File: src/rtl/pe_sched_ctrl_pkg.sv
// Shared widths, filter-load size and FSM encoding for the PE scheduling controller.
package pe_sched_ctrl_pkg;

    localparam int unsigned W_SIZE       = 9;
    localparam int unsigned W_CHANNEL    = 9;
    localparam int unsigned W_FRAME_SIZE = 20;
    localparam int unsigned W_DELAY      = 12;
    localparam int unsigned Tin          = 4;

    // Shortest hsync window that still lets the PE engine reload Tin filter words.
    localparam logic [W_DELAY-1:0] GAP_MIN = W_DELAY'(Tin + 1);

    typedef enum logic [1:0] {
        ST_IDLE  = 2'd0,
        ST_HSYNC = 2'd1,
        ST_DATA  = 2'd2,
        ST_FEND  = 2'd3
    } state_t;

endpackage

File: src/rtl/pe_sched_scan_cnt.sv
// Nested scan position counter: columns inner, channel tile middle, rows outer.
module pe_sched_scan_cnt
    import pe_sched_ctrl_pkg::*;
(
    input  logic                 clk,
    input  logic                 rstn,
    input  logic                 clr,
    input  logic                 en,
    input  logic [W_SIZE-1:0]    cfg_width,
    input  logic [W_SIZE-1:0]    cfg_height,
    input  logic [W_CHANNEL-1:0] cfg_channel,
    output logic [W_SIZE-1:0]    row,
    output logic [W_SIZE-1:0]    col,
    output logic [W_CHANNEL-1:0] chn,
    output logic                 last_col,
    output logic                 last_all
);

    logic last_chn;
    logic last_row;

    assign last_col = (col == cfg_width - W_SIZE'(1));
    assign last_chn = (chn == cfg_channel - W_CHANNEL'(1));
    assign last_row = (row == cfg_height - W_SIZE'(1));
    assign last_all = last_col & last_chn & last_row;

    always_ff @(posedge clk or negedge rstn) begin
        if (!rstn) begin
            row <= '0;
            col <= '0;
            chn <= '0;
        end else if (clr) begin
            row <= '0;
            col <= '0;
            chn <= '0;
        end else if (en) begin
            if (!last_col) begin
                col <= col + W_SIZE'(1);
            end else begin
                col <= '0;
                if (!last_chn) begin
                    chn <= chn + W_CHANNEL'(1);
                end else begin
                    chn <= '0;
                    row <= last_row ? '0 : row + W_SIZE'(1);
                end
            end
        end
    end

endmodule

File: src/rtl/pe_sched_ctrl.sv
// Sequencer driving the PE engine controller inputs for one tiled convolution pass.
module pe_sched_ctrl
    import pe_sched_ctrl_pkg::*;
(
    input  logic                    clk,
    input  logic                    rstn,
    input  logic                    i_start,
    input  logic [W_SIZE-1:0]       q_width,
    input  logic [W_SIZE-1:0]       q_height,
    input  logic [W_SIZE-1:0]       q_channel,
    input  logic [W_DELAY-1:0]      q_hsync_gap,
    input  logic                    i_ifm_rdy,
    output logic                    c_ctrl_data_run,
    output logic                    c_ctrl_hsync_run,
    output logic [W_SIZE-1:0]       c_row,
    output logic [W_SIZE-1:0]       c_col,
    output logic [W_CHANNEL-1:0]    c_chn,
    output logic [W_FRAME_SIZE-1:0] c_data_count,
    output logic                    c_end_frame,
    output logic                    c_is_first_row,
    output logic                    c_is_last_row,
    output logic                    c_is_first_col,
    output logic                    c_is_last_col,
    output logic                    o_busy,
    output logic                    o_done
);

    state_t                  state_q, state_d;
    logic [W_SIZE-1:0]       cfg_w, cfg_h;
    logic [W_CHANNEL-1:0]    cfg_c;
    logic [W_DELAY-1:0]      cfg_gap, gap_cnt, gap_g;
    logic [W_FRAME_SIZE-1:0] beat_cnt;
    logic                    row_end_q, frame_end_q;
    logic                    load_cfg, issue, zero_dim;
    logic [W_SIZE-1:0]       scan_row, scan_col;
    logic [W_CHANNEL-1:0]    scan_chn;
    logic                    scan_last_col, scan_last_all;

    assign gap_g    = (q_hsync_gap > GAP_MIN) ? q_hsync_gap : GAP_MIN;
    assign zero_dim = (q_width == '0) || (q_height == '0) || (q_channel == '0);

    pe_sched_scan_cnt u_scan (
        .clk         (clk),
        .rstn        (rstn),
        .clr         (load_cfg),
        .en          (issue),
        .cfg_width   (cfg_w),
        .cfg_height  (cfg_h),
        .cfg_channel (cfg_c),
        .row         (scan_row),
        .col         (scan_col),
        .chn         (scan_chn),
        .last_col    (scan_last_col),
        .last_all    (scan_last_all)
    );

    // Outputs are registered from the next state, so a beat issued at an edge
    // (i_ifm_rdy sampled there) is presented in the following cycle; row_end_q
    // and frame_end_q remember what the currently presented beat closed.
    always_comb begin
        state_d  = state_q;
        issue    = 1'b0;
        load_cfg = 1'b0;
        case (state_q)
            ST_IDLE: begin
                if (i_start) begin
                    load_cfg = 1'b1;
                    state_d  = zero_dim ? ST_FEND : ST_HSYNC;
                end
            end
            ST_HSYNC: begin
                if (gap_cnt == W_DELAY'(1)) begin
                    state_d = ST_DATA;
                    issue   = i_ifm_rdy;
                end
            end
            ST_DATA: begin
                if (frame_end_q) begin
                    state_d = ST_FEND;
                end else if (row_end_q) begin
                    state_d = ST_HSYNC;
                end else begin
                    issue = i_ifm_rdy;
                end
            end
            ST_FEND: begin
                state_d = ST_IDLE;
            end
            default: begin
                state_d = ST_IDLE;
            end
        endcase
    end

    always_ff @(posedge clk or negedge rstn) begin
        if (!rstn) begin
            state_q     <= ST_IDLE;
            cfg_w       <= '0;
            cfg_h       <= '0;
            cfg_c       <= '0;
            cfg_gap     <= '0;
            gap_cnt     <= '0;
            beat_cnt    <= '0;
            row_end_q   <= 1'b0;
            frame_end_q <= 1'b0;
        end else begin
            state_q     <= state_d;
            row_end_q   <= issue & scan_last_col;
            frame_end_q <= issue & scan_last_all;
            if (load_cfg) begin
                cfg_w    <= q_width;
                cfg_h    <= q_height;
                cfg_c    <= W_CHANNEL'(q_channel);
                cfg_gap  <= gap_g;
                beat_cnt <= '0;
            end else if (issue) begin
                beat_cnt <= beat_cnt + W_FRAME_SIZE'(1);
            end
            if (state_d == ST_HSYNC && state_q != ST_HSYNC) begin
                gap_cnt <= load_cfg ? gap_g : cfg_gap;
            end else if (state_q == ST_HSYNC) begin
                gap_cnt <= gap_cnt - W_DELAY'(1);
            end
        end
    end

    always_ff @(posedge clk or negedge rstn) begin
        if (!rstn) begin
            c_ctrl_data_run  <= 1'b0;
            c_ctrl_hsync_run <= 1'b0;
            c_row            <= '0;
            c_col            <= '0;
            c_chn            <= '0;
            c_data_count     <= '0;
            c_end_frame      <= 1'b0;
            c_is_first_row   <= 1'b0;
            c_is_last_row    <= 1'b0;
            c_is_first_col   <= 1'b0;
            c_is_last_col    <= 1'b0;
            o_busy           <= 1'b0;
            o_done           <= 1'b0;
        end else begin
            c_ctrl_data_run  <= issue;
            c_ctrl_hsync_run <= (state_d == ST_HSYNC);
            c_end_frame      <= (state_d == ST_FEND);
            o_done           <= (state_d == ST_FEND);
            o_busy           <= (state_d != ST_IDLE);
            if (issue) begin
                c_row          <= scan_row;
                c_col          <= scan_col;
                c_chn          <= scan_chn;
                c_data_count   <= beat_cnt;
                c_is_first_row <= (scan_row == '0);
                c_is_last_row  <= (scan_row == cfg_h - W_SIZE'(1));
                c_is_first_col <= (scan_col == '0);
                c_is_last_col  <= scan_last_col;
            end
        end
    end

endmodule

File: config.mk
export PLATFORM = ihp-sg13g2
export DESIGN_NAME = pe_sched_ctrl
export DESIGN_NICKNAME = d
export VERILOG_FILES = /design/src/rtl/pe_sched_ctrl_pkg.sv /design/src/rtl/pe_sched_scan_cnt.sv /design/src/rtl/pe_sched_ctrl.sv
export SDC_FILE = /design/constraint.sdc
export NUM_CORES = 1
export LEC_CHECK = 0
export ABC_CLOCK_PERIOD_IN_PS = 4000
export BUFFER_PORTS_ARGS = -buffer_cell sg13g2_buf_2
export CAP_MARGIN = 30
export CORE_MARGIN = 22
export CORE_UTILIZATION = 55
export DETAILED_ROUTE_END_ITERATION = 16
export GPL_TIMING_DRIVEN = 1
export PLACE_DENSITY_LB_ADDON = 0.3
export SYNTH_ARGS = -nofsm -noshare
export SYNTH_HDL_FRONTEND = slang
export SYNTH_SLANG_ARGS = --single-unit
File: constraint.sdc
create_clock -name clk -period 4 [get_ports clk]
set_input_delay 1.2 -clock clk [delete_from_list [all_inputs] [get_ports clk]]
set_output_delay 1.2 -clock clk [all_outputs]
set_load 0.05 [all_outputs]
==> results.py, run 1 <==
metrics = {
    "logic_synthesis": {
        "synth.distinct_cells": 36,
        "syn_area_per_cell_um2": 18.5,
        "synth.ff_latch_count": 157,
        "synth_flop_cell": "dfrbpq_1",
        "yosysWarnings": 1,
        "ys_seq_area_frac": 0.538,
        "syn_nets": 816,
        "postSynthCellCount": 773,
        "synthesis.area_um2": 14300,
    },
    "clocking": {
        "clock_sinks": 157,
        "cts_tree": "done",
        "h-tree-depth": 5,
        "clkSlewWorstSetupHoldPaths_ns": 0.03,
        "post_cts.resized_instances": 0,
        "clock_latency_ns": 0.37,
        "cts_buffer_depth": 3,
        "cts_root_buf": "buf_8",
        "cts_buffers": 49,
        "cts_setup_buffers": 0,
        "postCtsHoldBufs": 0,
    },
    "sta": {
        "fin_skew_ns": 0.00545,
        "final-hold-violation-count": 0,
        "tightest_slew_ns": 0.530,
        "fin_crit_sh": 0.581,
        "drv_slew": 0,
        "drv_fanout": 1,
        "min_period_ns": 2.33,
        "setup-tns-final_ns": 0,
        "rsz0062_at_grt": "no",
        "fmax_mhz": 430,
        "setup_viol": 0,
        "relSlewSlack": 0.789,
    },
    "setup_path": {
        "worstRegToRegCells": 10,
        "cp-start-kind": "primary input",
        "r2r_slack_ns": 2.06,
        "timing.rr.end": "u_scan.chn[7]",
        "cp-endpoint": "cfg_h[1]",
        "crit_path_end_kind": "flop",
        "timing.rr.start": "state_q[0]",
        "worst-setup-path-type": "in2reg",
        "cp_max_fo": 8,
        "worstPathArrival_ns": 2.57,
        "crit_required_ns": 4.25,
        "startpoint": "i_start",
    },
    "cells_and_area": {
        "final_cell_mix": "dfrbpq_1 (157), buf_2 (98), nor2_1 (69)",
        "final_common_cell": "dfrbpq_1",
        "fin_nets": 979,
        "area_growth_pct": 16.6,
        "n_antenna_cell": 0,
        "drive_gt1_frac": 0.178,
        "nFillCells": 1184,
    },
    "drt": {
        "drc": 0,
        "metal2_length_um": 13800,
        "wl_metal4_um": 915,
        "wl_per_cell_um": 27.5,
        "viasPerCell": 6.56,
        "wirelength_um": 25700,
        "first_pass_iters": 5,
        "vias": 6149,
        "postRouteAntennaNets": 0,
        "drtIter0Drc": 314,
        "dr_wl_metal3_um": 11000,
    },
    "global_route": {
        "grt_max_degree": 17,
        "grt_pass1_wl_um": 41400,
        "antenna_found_initial": 0,
        "grt-ovfl-total": 0,
        "grt_pass1_vias": 6361,
        "grt_use_total": 0.0831,
    },
    "outcome": {
        "status": "finished with violations",
        "violations": "fanout limit",
    },
    "pwr": {
        "p_total_mw": 4.33,
        "power_density_nw_per_um2": 260,
        "p_leak_nw": 675,
        "pwr-share-comb": 0.063,
        "p_int_mw": 3.59,
        "peakVddDrop_uv": 4710,
        "clkPwrFrac": 0.393,
        "p_switching_uw": 745,
        "seqPwrFrac": 0.544,
        "switching_share": 0.172,
    },
    "placement": {
        "port_buffers": 98,
        "place.gp.congestion": 0.520,
        "dp_hpwl_um": 19800,
    },
    "run": {
        "maxCapViolCount": 0,
    },
    "floorplan": {
        "tap_cells": 0,
        "dieArea_um2": 42100,
        "die_y_um": 205,
        "die_w_um": 205,
        "initial_core_util": 0.560,
        "fp.coreArea_um2": 25500,
        "placementRows": 42,
        "pin_count": 99,
    },
    "worst_hold_path": {
        "hp-class": "reg2reg",
        "hold_start": "c_col[0]",
    },
}
stage by stage:
step           hold WS, ns   util  cells  setup slack [ns]  area [um^2]
6_report             0.288  0.653    937              1.67        16700
4_1_cts              0.286  0.653    937              1.68        16700
3_5_place_dp         0.278  0.594    885              1.30        15200
5_1_grt              0.305  0.653    937              1.57        16700
2_1_floorplan        0.281      -    773              1.84        14300
3_3_place_gp         0.275  0.594    885              1.35        15200
critical path, cell delays in order:
cell and delay, ns:
buf_2 0.07, and2_1 0.09, buf_1 0.16, buf_1 0.18, buf_1 0.21, buf_1 0.22, buf_1 0.24, mux2_1 0.20
worst min path at each step:
stage,endpoint,slack [ns],cells after the start
final,c_col[0],0.29,2
after global routing,c_chn[4],0.31,2
after detailed placement,c_col[0],0.28,2
after floorplan,cfg_gap[0],0.28,2
after CTS,c_col[0],0.29,2
after global placement,c_col[2],0.27,2
final cells by class:
class,instances,area [um^2],share of cell area
multi-input cells,527,5890,0.353
clock buffers,49,1500,0.0902
flip-flops and latches,157,7690,0.461
repair buffers,164,1370,0.0821
clock inverters,3,16.3,0.000979
inverters,37,207,0.0124
per-layer routing:
layer | GRT usage | part of all wire | up-vias
Metal1 | - | - | 3154
Metal5 | 0 | 0.00031 | -
Metal4 | 0.00221 | 0.036 | 2
Metal2 | 0.216 | 0.54 | 2841
Metal3 | 0.125 | 0.43 | 152
cell usage after synthesis, drive strengths merged, types with 18 or more instances:
| master | instances | share of area |
|---|---|---|
| o21ai | 45 | 0.029 |
| nand3 | 24 | 0.015 |
| a21oi | 27 | 0.019 |
| mux2 | 67 | 0.085 |
| and2 | 32 | 0.020 |
| nor3 | 28 | 0.018 |
| buf | 52 | 0.036 |
| nor4 | 22 | 0.024 |
| a221oi | 18 | 0.018 |
| dfrbpq | 157 | 0.54 |
| xnor2 | 23 | 0.023 |
| xor2 | 20 | 0.020 |
| nand2 | 50 | 0.026 |
| inv | 37 | 0.014 |
| nor2 | 71 | 0.037 |
power groups by stage:
| stage | registers [mW] | logic (mW) | clock network, mW |
|---|---|---|---|
| global route | 2.37 | 0.304 | 1.79 |
| finish | 2.35 | 0.273 | 1.70 |
| detailed placement | 2.37 | 0.272 | 0 |
| floorplan | 2.35 | 0.198 | 0 |
| CTS | 2.36 | 0.272 | 1.72 |
| global placement | 2.36 | 0.256 | 0 |
flip-flops by register name, indices dropped and copies added, names as in the netlist, 2 cells and up:
signal        cells
state_q           2
c_row             9
c_chn             9
cfg_w             9
cfg_h             9
u_scan.col        9
c_col             9
beat_cnt         20
cfg_gap          12
u_scan.row        9
c_data_count     20
gap_cnt          12
u_scan.chn        9
cfg_c             9
kinds of logic after synthesis:
logic type / Yosys count / share of synthesized area
XOR/XNOR: 43 / 0.0437
multiplexers: 67 / 0.0850
AO/OA/AOI/OAI: 110 / 0.0811
buffers and inverters: 89 / 0.0503
AND/OR/NAND/NOR: 307 / 0.202
flip-flops: 157 / 0.538
No activity file was read; power rests on OpenSTA's default activity.
==> run 2: changes to the inputs <==
- ABC_AREA: unset -> 1
- ABC_CLOCK_PERIOD_IN_PS: 4000 -> 2000
- CORE_UTILIZATION: 55 -> 53
- clock period: 4 -> 2 ns (I/O delays scaled with it)
==> results.py, run 2 <==
metrics = {
    "setup_path": {
        "crit_required_ns": 2.25,
        "timing.rr.start": "cfg_w[0]",
        "cpLargestDelayFamily": "simple AND/OR/NAND/NOR gates",
        "r2r_slack_ns": 0.21,
        "worstPathArrival_ns": 2.04,
        "cp_cell_sequence": "nor2_2 > nand2b_2 > nor2_1 > nand3_1 > nor2_1 > a21oi_1 > nor2_1 > nand3_1 > nand2_2 > buf_1 > buf_1 > nand3_1 > nand2_1",
        "crit_buf_inv": 2,
        "timing.rr.end": "u_scan.row[4]",
        "crit_path_max_incr_delay_ns": 0.22,
        "worst-setup-path-type": "reg2reg",
        "cp-start-kind": "flop",
        "cp_max_fo": 7,
        "worstRegToRegCells": 13,
        "crit_path_end_kind": "flop",
        "slowest_stage": "dfrbpq_1",
    },
    "global_route": {
        "top_usage_layer": "Metal2",
        "grt-ovfl-total": 0,
        "metal3_usage": 0.135,
        "globalRoutemetal2Util": 0.206,
        "grt_use_total": 0.0836,
        "antenna_found_initial": 0,
        "grt_pass1_wl_um": 41600,
        "grtUsagemetal4": 0.00188,
        "grt_pass1_vias": 6563,
        "grt_max_degree": 17,
    },
    "clocking": {
        "cts_setup_buffers": 0,
        "cts_buffer_depth": 3,
        "h-tree-depth": 5,
        "postCtsHoldBufs": 0,
        "post_cts.resized_instances": 0,
        "cts_root_buf": "buf_8",
        "cts_tree": "done",
        "cts_buffers": 49,
        "clkSlewWorstSetupHoldPaths_ns": 0.02,
        "clock_latency_ns": 0.37,
        "clock_sinks": 157,
    },
    "floorplan": {
        "die_w_um": 207,
        "pin_count": 99,
        "placementRows": 43,
        "tap_cells": 0,
        "initial_core_util": 0.534,
        "fp.coreArea_um2": 26500,
        "dieArea_um2": 43000,
        "die_y_um": 207,
    },
    "cells_and_area": {
        "top_regs": "beat_cnt: 20 flops, c_data_count: 20 flops",
        "n_antenna_cell": 0,
        "drive_gt1_frac": 0.164,
        "final_cell_mix": "nand2_1 (200), dfrbpq_1 (157), buf_2 (104)",
        "area_growth_pct": 18.9,
        "fin_nets": 1121,
        "final_common_cell": "nand2_1",
    },
    "drt": {
        "drtIter0Drc": 234,
        "viasPerCell": 5.80,
        "wirelength_um": 25900,
        "first_pass_iters": 5,
        "vias": 6261,
        "drc": 0,
        "postRouteAntennaNets": 0,
        "wl_per_cell_um": 24.0,
    },
    "run": {
        "maxCapViolCount": 0,
    },
    "logic_synthesis": {
        "ys_seq_area_frac": 0.543,
        "synth_top_area_frac": 0.543,
        "synth.mux.area_fraction": 0.0346,
        "syn_area_per_cell_um2": 16.0,
        "synthesis.area_um2": 14200,
        "synth_flop_cell": "dfrbpq_1",
        "synth_comb_area_leader": "simple AND/OR/NAND/NOR gates",
        "synth_area_leader_cell": "dfrbpq_1",
        "synth_commonest_cells": "nand2_1 (200), dfrbpq_1 (157), inv_1 (91)",
        "synth-simple-area-share": 0.245,
        "postSynthCellCount": 887,
        "synth_xor_area_frac": 0.0482,
        "yosysWarnings": 1,
        "synth_compound_area_frac": 0.0712,
        "syn_nets": 930,
        "yosysMostFrequentCell": "nand2_1",
        "synth.distinct_cells": 31,
        "synth.ff_latch_count": 157,
        "ys_top_cells_by_area": "dfrbpq_1 (54%), nand2_1 (10%), o21ai_1 (4.5%), xnor2_1 (4.5%), nor2_1 (3.6%)",
    },
    "pwr": {
        "power_density_nw_per_um2": 618,
        "peakVddDrop_uv": 7950,
        "p_leak_nw": 707,
    },
    "sta": {
        "relSlewSlack": 0.884,
        "fmax_mhz": 558,
        "min_period_ns": 1.79,
        "rsz0062_at_grt": "no",
        "drv_fanout": 1,
        "setup-tns-final_ns": 0,
        "fin_crit_sh": 0.896,
        "setup_viol": 0,
        "final-hold-violation-count": 0,
        "tightest_slew_ns": 0.291,
        "drv_slew": 0,
        "worst_slack_ns": 0.207,
        "fin_skew_ns": 0.00678,
    },
    "worst_hold_path": {
        "hold_end": "c_row[0]",
        "hp-class": "reg2reg",
        "hold_start": "c_row[0]",
        "min_path_cells": 2,
    },
    "placement": {
        "dp_hpwl_um": 19800,
        "port_buffers": 98,
        "pre_cts_slack_ns": 0.0804,
        "place.gp.congestion": 0.525,
    },
    "outcome": {
        "violations": "fanout limit",
        "status": "finished with violations",
    },
}
run 2: final cells by class:
| cell class | instances | area, um^2 |
|---|---|---|
| multi-input cells | 601 | 5650 |
| clock inverters | 3 | 16.3 |
| inverters | 95 | 524 |
| flip-flops and latches | 157 | 7690 |
| fillers | 1373 | 9690 |
| clock buffers | 49 | 1500 |
| repair buffers | 174 | 1450 |
run 2: worst max-delay path by stage:
stage                 start             to  slack, ns  cells after the start
2_1_floorplan  q_channel[1]     gap_cnt[2]       0.45                     11
3_3_place_gp   q_channel[8]     gap_cnt[6]       0.12                     13
3_5_place_dp   q_channel[1]     gap_cnt[8]       0.08                     13
4_1_cts            cfg_w[0]  u_scan.row[2]       0.24                     13
5_1_grt            cfg_w[1]  u_scan.row[4]       0.04                     13
6_report           cfg_w[0]  u_scan.row[4]       0.21                     13
run 2: per-layer routing:
metal   up-vias  share of wire  wire, um
Metal1     3397              -         -
Metal2     2782           0.53     13600
Metal3       82           0.45     11600
Metal4        0          0.024       623
Metal5        -              0         0
run 2: cell families after synthesis:
family	after synthesis
mux	27
buf+inv	129
compound gates	106
xor+xnor	47
simple gates	421
flops	157
run 2: per-stage QoR:
| stage | std cells | hold slack [ns] | utilization | area (um^2) | total power [mW] |
|---|---|---|---|---|---|
| finish | 1079 | 0.286 | 0.635 | 16800 | 10.4 |
| global placement | 1027 | 0.278 | 0.578 | 15300 | 6.98 |
| detailed placement | 1027 | 0.282 | 0.578 | 15300 | 7.01 |
| global route | 1079 | 0.298 | 0.635 | 16800 | 10.8 |
| floorplan | 887 | 0.270 | - | 14200 | 6.56 |
| CTS | 1079 | 0.290 | 0.635 | 16800 | 10.4 |
run 2: where the power goes:
group	total [mW]	switching (mW)	internal, mW
Combinational	1.68	0.947	0.730
Clock	3.41	1.04	2.37
Sequential	5.31	0.274	5.04
run 2: worst register-to-register path: cells and delay by family, from the launching register on:
kind | cells | stage delay [ns]
simple gates | 10 | 1.08
flops | 1 | 0.22
buf+inv | 2 | 0.31
compound gates | 1 | 0.06
==> run 3: changes to the inputs <==
- CORE_UTILIZATION: 53 -> 30
==> results.py, run 3 (synthesized netlist as in run 2, its figures left out) <==
metrics = {
    "outcome": {
        "status": "finished with violations",
        "violations": "fanout limit",
    },
    "global_route": {
        "antenna_found_initial": 0,
        "grt-ovfl-total": 0,
        "grt_pass1_vias": 6674,
        "grt_pass1_wl_um": 44500,
        "grt_max_degree": 17,
        "grt_use_total": 0.0566,
    },
    "drt": {
        "drc": 0,
        "viasPerCell": 5.76,
        "vias": 6242,
        "first_pass_iters": 4,
        "wirelength_um": 28500,
        "metal2_length_um": 15200,
        "highest_layer": "Metal4",
        "postRouteAntennaNets": 0,
        "drtIter0Drc": 269,
        "wl_metal4_um": 207,
        "dr_wl_metal3_um": 13200,
        "wl_per_cell_um": 26.3,
    },
    "worst_hold_path": {
        "hold_end": "c_data_count[1]",
        "hold_start": "c_data_count[1]",
        "hp-class": "reg2reg",
        "min_path_cells": 2,
    },
    "clocking": {
        "clkSlewWorstSetupHoldPaths_ns": 0.03,
        "cts_tree": "done",
        "h-tree-depth": 5,
        "post_cts.resized_instances": 0,
        "clock_latency_ns": 0.37,
        "cts_buffers": 49,
        "postCtsHoldBufs": 0,
        "cts_setup_buffers": 0,
        "cts_root_buf": "buf_8",
        "cts_buffer_depth": 3,
        "clock_sinks": 157,
    },
    "sta": {
        "setup_viol": 0,
        "drv_fanout": 1,
        "final-hold-violation-count": 0,
        "min_period_ns": 1.75,
        "rsz0062_at_grt": "no",
        "drv_slew": 0,
        "holdWs_ns": 0.287,
        "tightest_slew_ns": 0.265,
        "fin_skew_ns": 0.00497,
        "fin_crit_sh": 0.875,
        "relSlewSlack": 0.894,
        "fmax_mhz": 572,
        "worst_slack_ns": 0.250,
    },
    "floorplan": {
        "placementRows": 57,
        "die_w_um": 261,
        "tap_cells": 0,
        "fp.coreArea_um2": 46700,
        "pin_count": 99,
        "initial_core_util": 0.303,
        "dieArea_um2": 68300,
        "die_y_um": 261,
    },
    "cells_and_area": {
        "fin_nets": 1125,
        "ff_latch_area_um2": 7690,
        "n_antenna_cell": 0,
        "final_cell_mix": "nand2_1 (200), dfrbpq_1 (157), buf_2 (105)",
        "multi_input_area_um2": 5650,
        "fin_area_um2": 16900,
        "stdcell_count": 1083,
        "top_regs": "beat_cnt: 20 flops, c_data_count: 20 flops",
        "drive_gt1_frac": 0.167,
        "final_common_cell": "nand2_1",
        "nFillCells": 2984,
        "utilization": 0.362,
        "area_growth_pct": 19.4,
    },
    "placement": {
        "port_buffers": 98,
        "place_area_um2": 15400,
        "place.gp.congestion": 0.498,
        "dp.cells": 1031,
        "dp_hpwl_um": 22000,
        "pre_cts_slack_ns": -0.0906,
    },
    "pwr": {
        "peakVddDrop_uv": 9190,
        "p_leak_nw": 1960,
        "power_density_nw_per_um2": 619,
    },
    "setup_path": {
        "r2r_slack_ns": 0.25,
        "crit_required_ns": 2.25,
        "crit_path_end_kind": "flop",
        "worst-setup-path-type": "reg2reg",
        "worstPathArrival_ns": 2.00,
        "worstRegToRegCells": 12,
        "timing.rr.end": "u_scan.row[0]",
        "cp-start-kind": "flop",
        "timing.rr.start": "cfg_w[1]",
        "cp_max_fo": 8,
    },
    "run": {
        "maxCapViolCount": 0,
    },
}
## run 3: cell count changes in the layout (fill, tap and decap cells not counted)
cell	change
buf_4	+2
buf_2	+1
buf_8	+1
## run 3: area by class of cell
type / count / share of cell area
flip-flops and latches: 157 / 0.455
multi-input cells: 601 / 0.334
repair buffers: 178 / 0.0895
clock buffers: 49 / 0.0890
inverters: 95 / 0.0310
clock inverters: 3 / 0.000966
## run 3: power by group
| part | switching, mW | internal [mW] |
|---|---|---|
| logic | 0.956 | 0.733 |
| registers | 0.272 | 5.04 |
| clock network | 1.08 | 2.37 |
| total | 2.31 | 8.15 |
## run 3: metal layers
| metal | up-vias | GRT usage |
|---|---|---|
| Metal2 | 2798 | 0.136 |
| Metal4 | 0 | 0 |
| Metal3 | 43 | 0.0947 |
| Metal5 | - | 0 |
| Metal1 | 3401 | - |
## run 3: worst max path at each step
stage                 startpoint             to  slack [ns]  depth (start not counted)
finish                  cfg_w[1]  u_scan.row[0]        0.25                         12
global route            cfg_w[1]  u_scan.row[0]        0.05                         12
CTS                   gap_cnt[3]   beat_cnt[17]        0.22                         13
detailed placement  q_channel[1]     gap_cnt[6]       -0.09                         13
global placement    q_channel[1]     gap_cnt[9]       -0.10                         13
floorplan           q_channel[1]     gap_cnt[2]        0.45                         11
## run 3: worst max-delay path, stage by stage (launching register included)
cell      delay (ns)
dfrbpq_1        0.21
nor2_2          0.11
nand2b_2        0.07
nor2_1          0.09
nand3_1         0.14
nand2_1         0.08
xnor2_1         0.06
nor2_1          0.11
nand3_1         0.24
nand2_2         0.14
buf_1           0.20
nand3_1         0.13
nand2_1         0.05
## run 3: stage by stage
stage	power [mW]	TNS, ns
finish	10.5	0
global route	10.9	0
CTS	10.5	0
detailed placement	7.04	-0.720
global placement	7.04	-0.803
floorplan	6.56	0
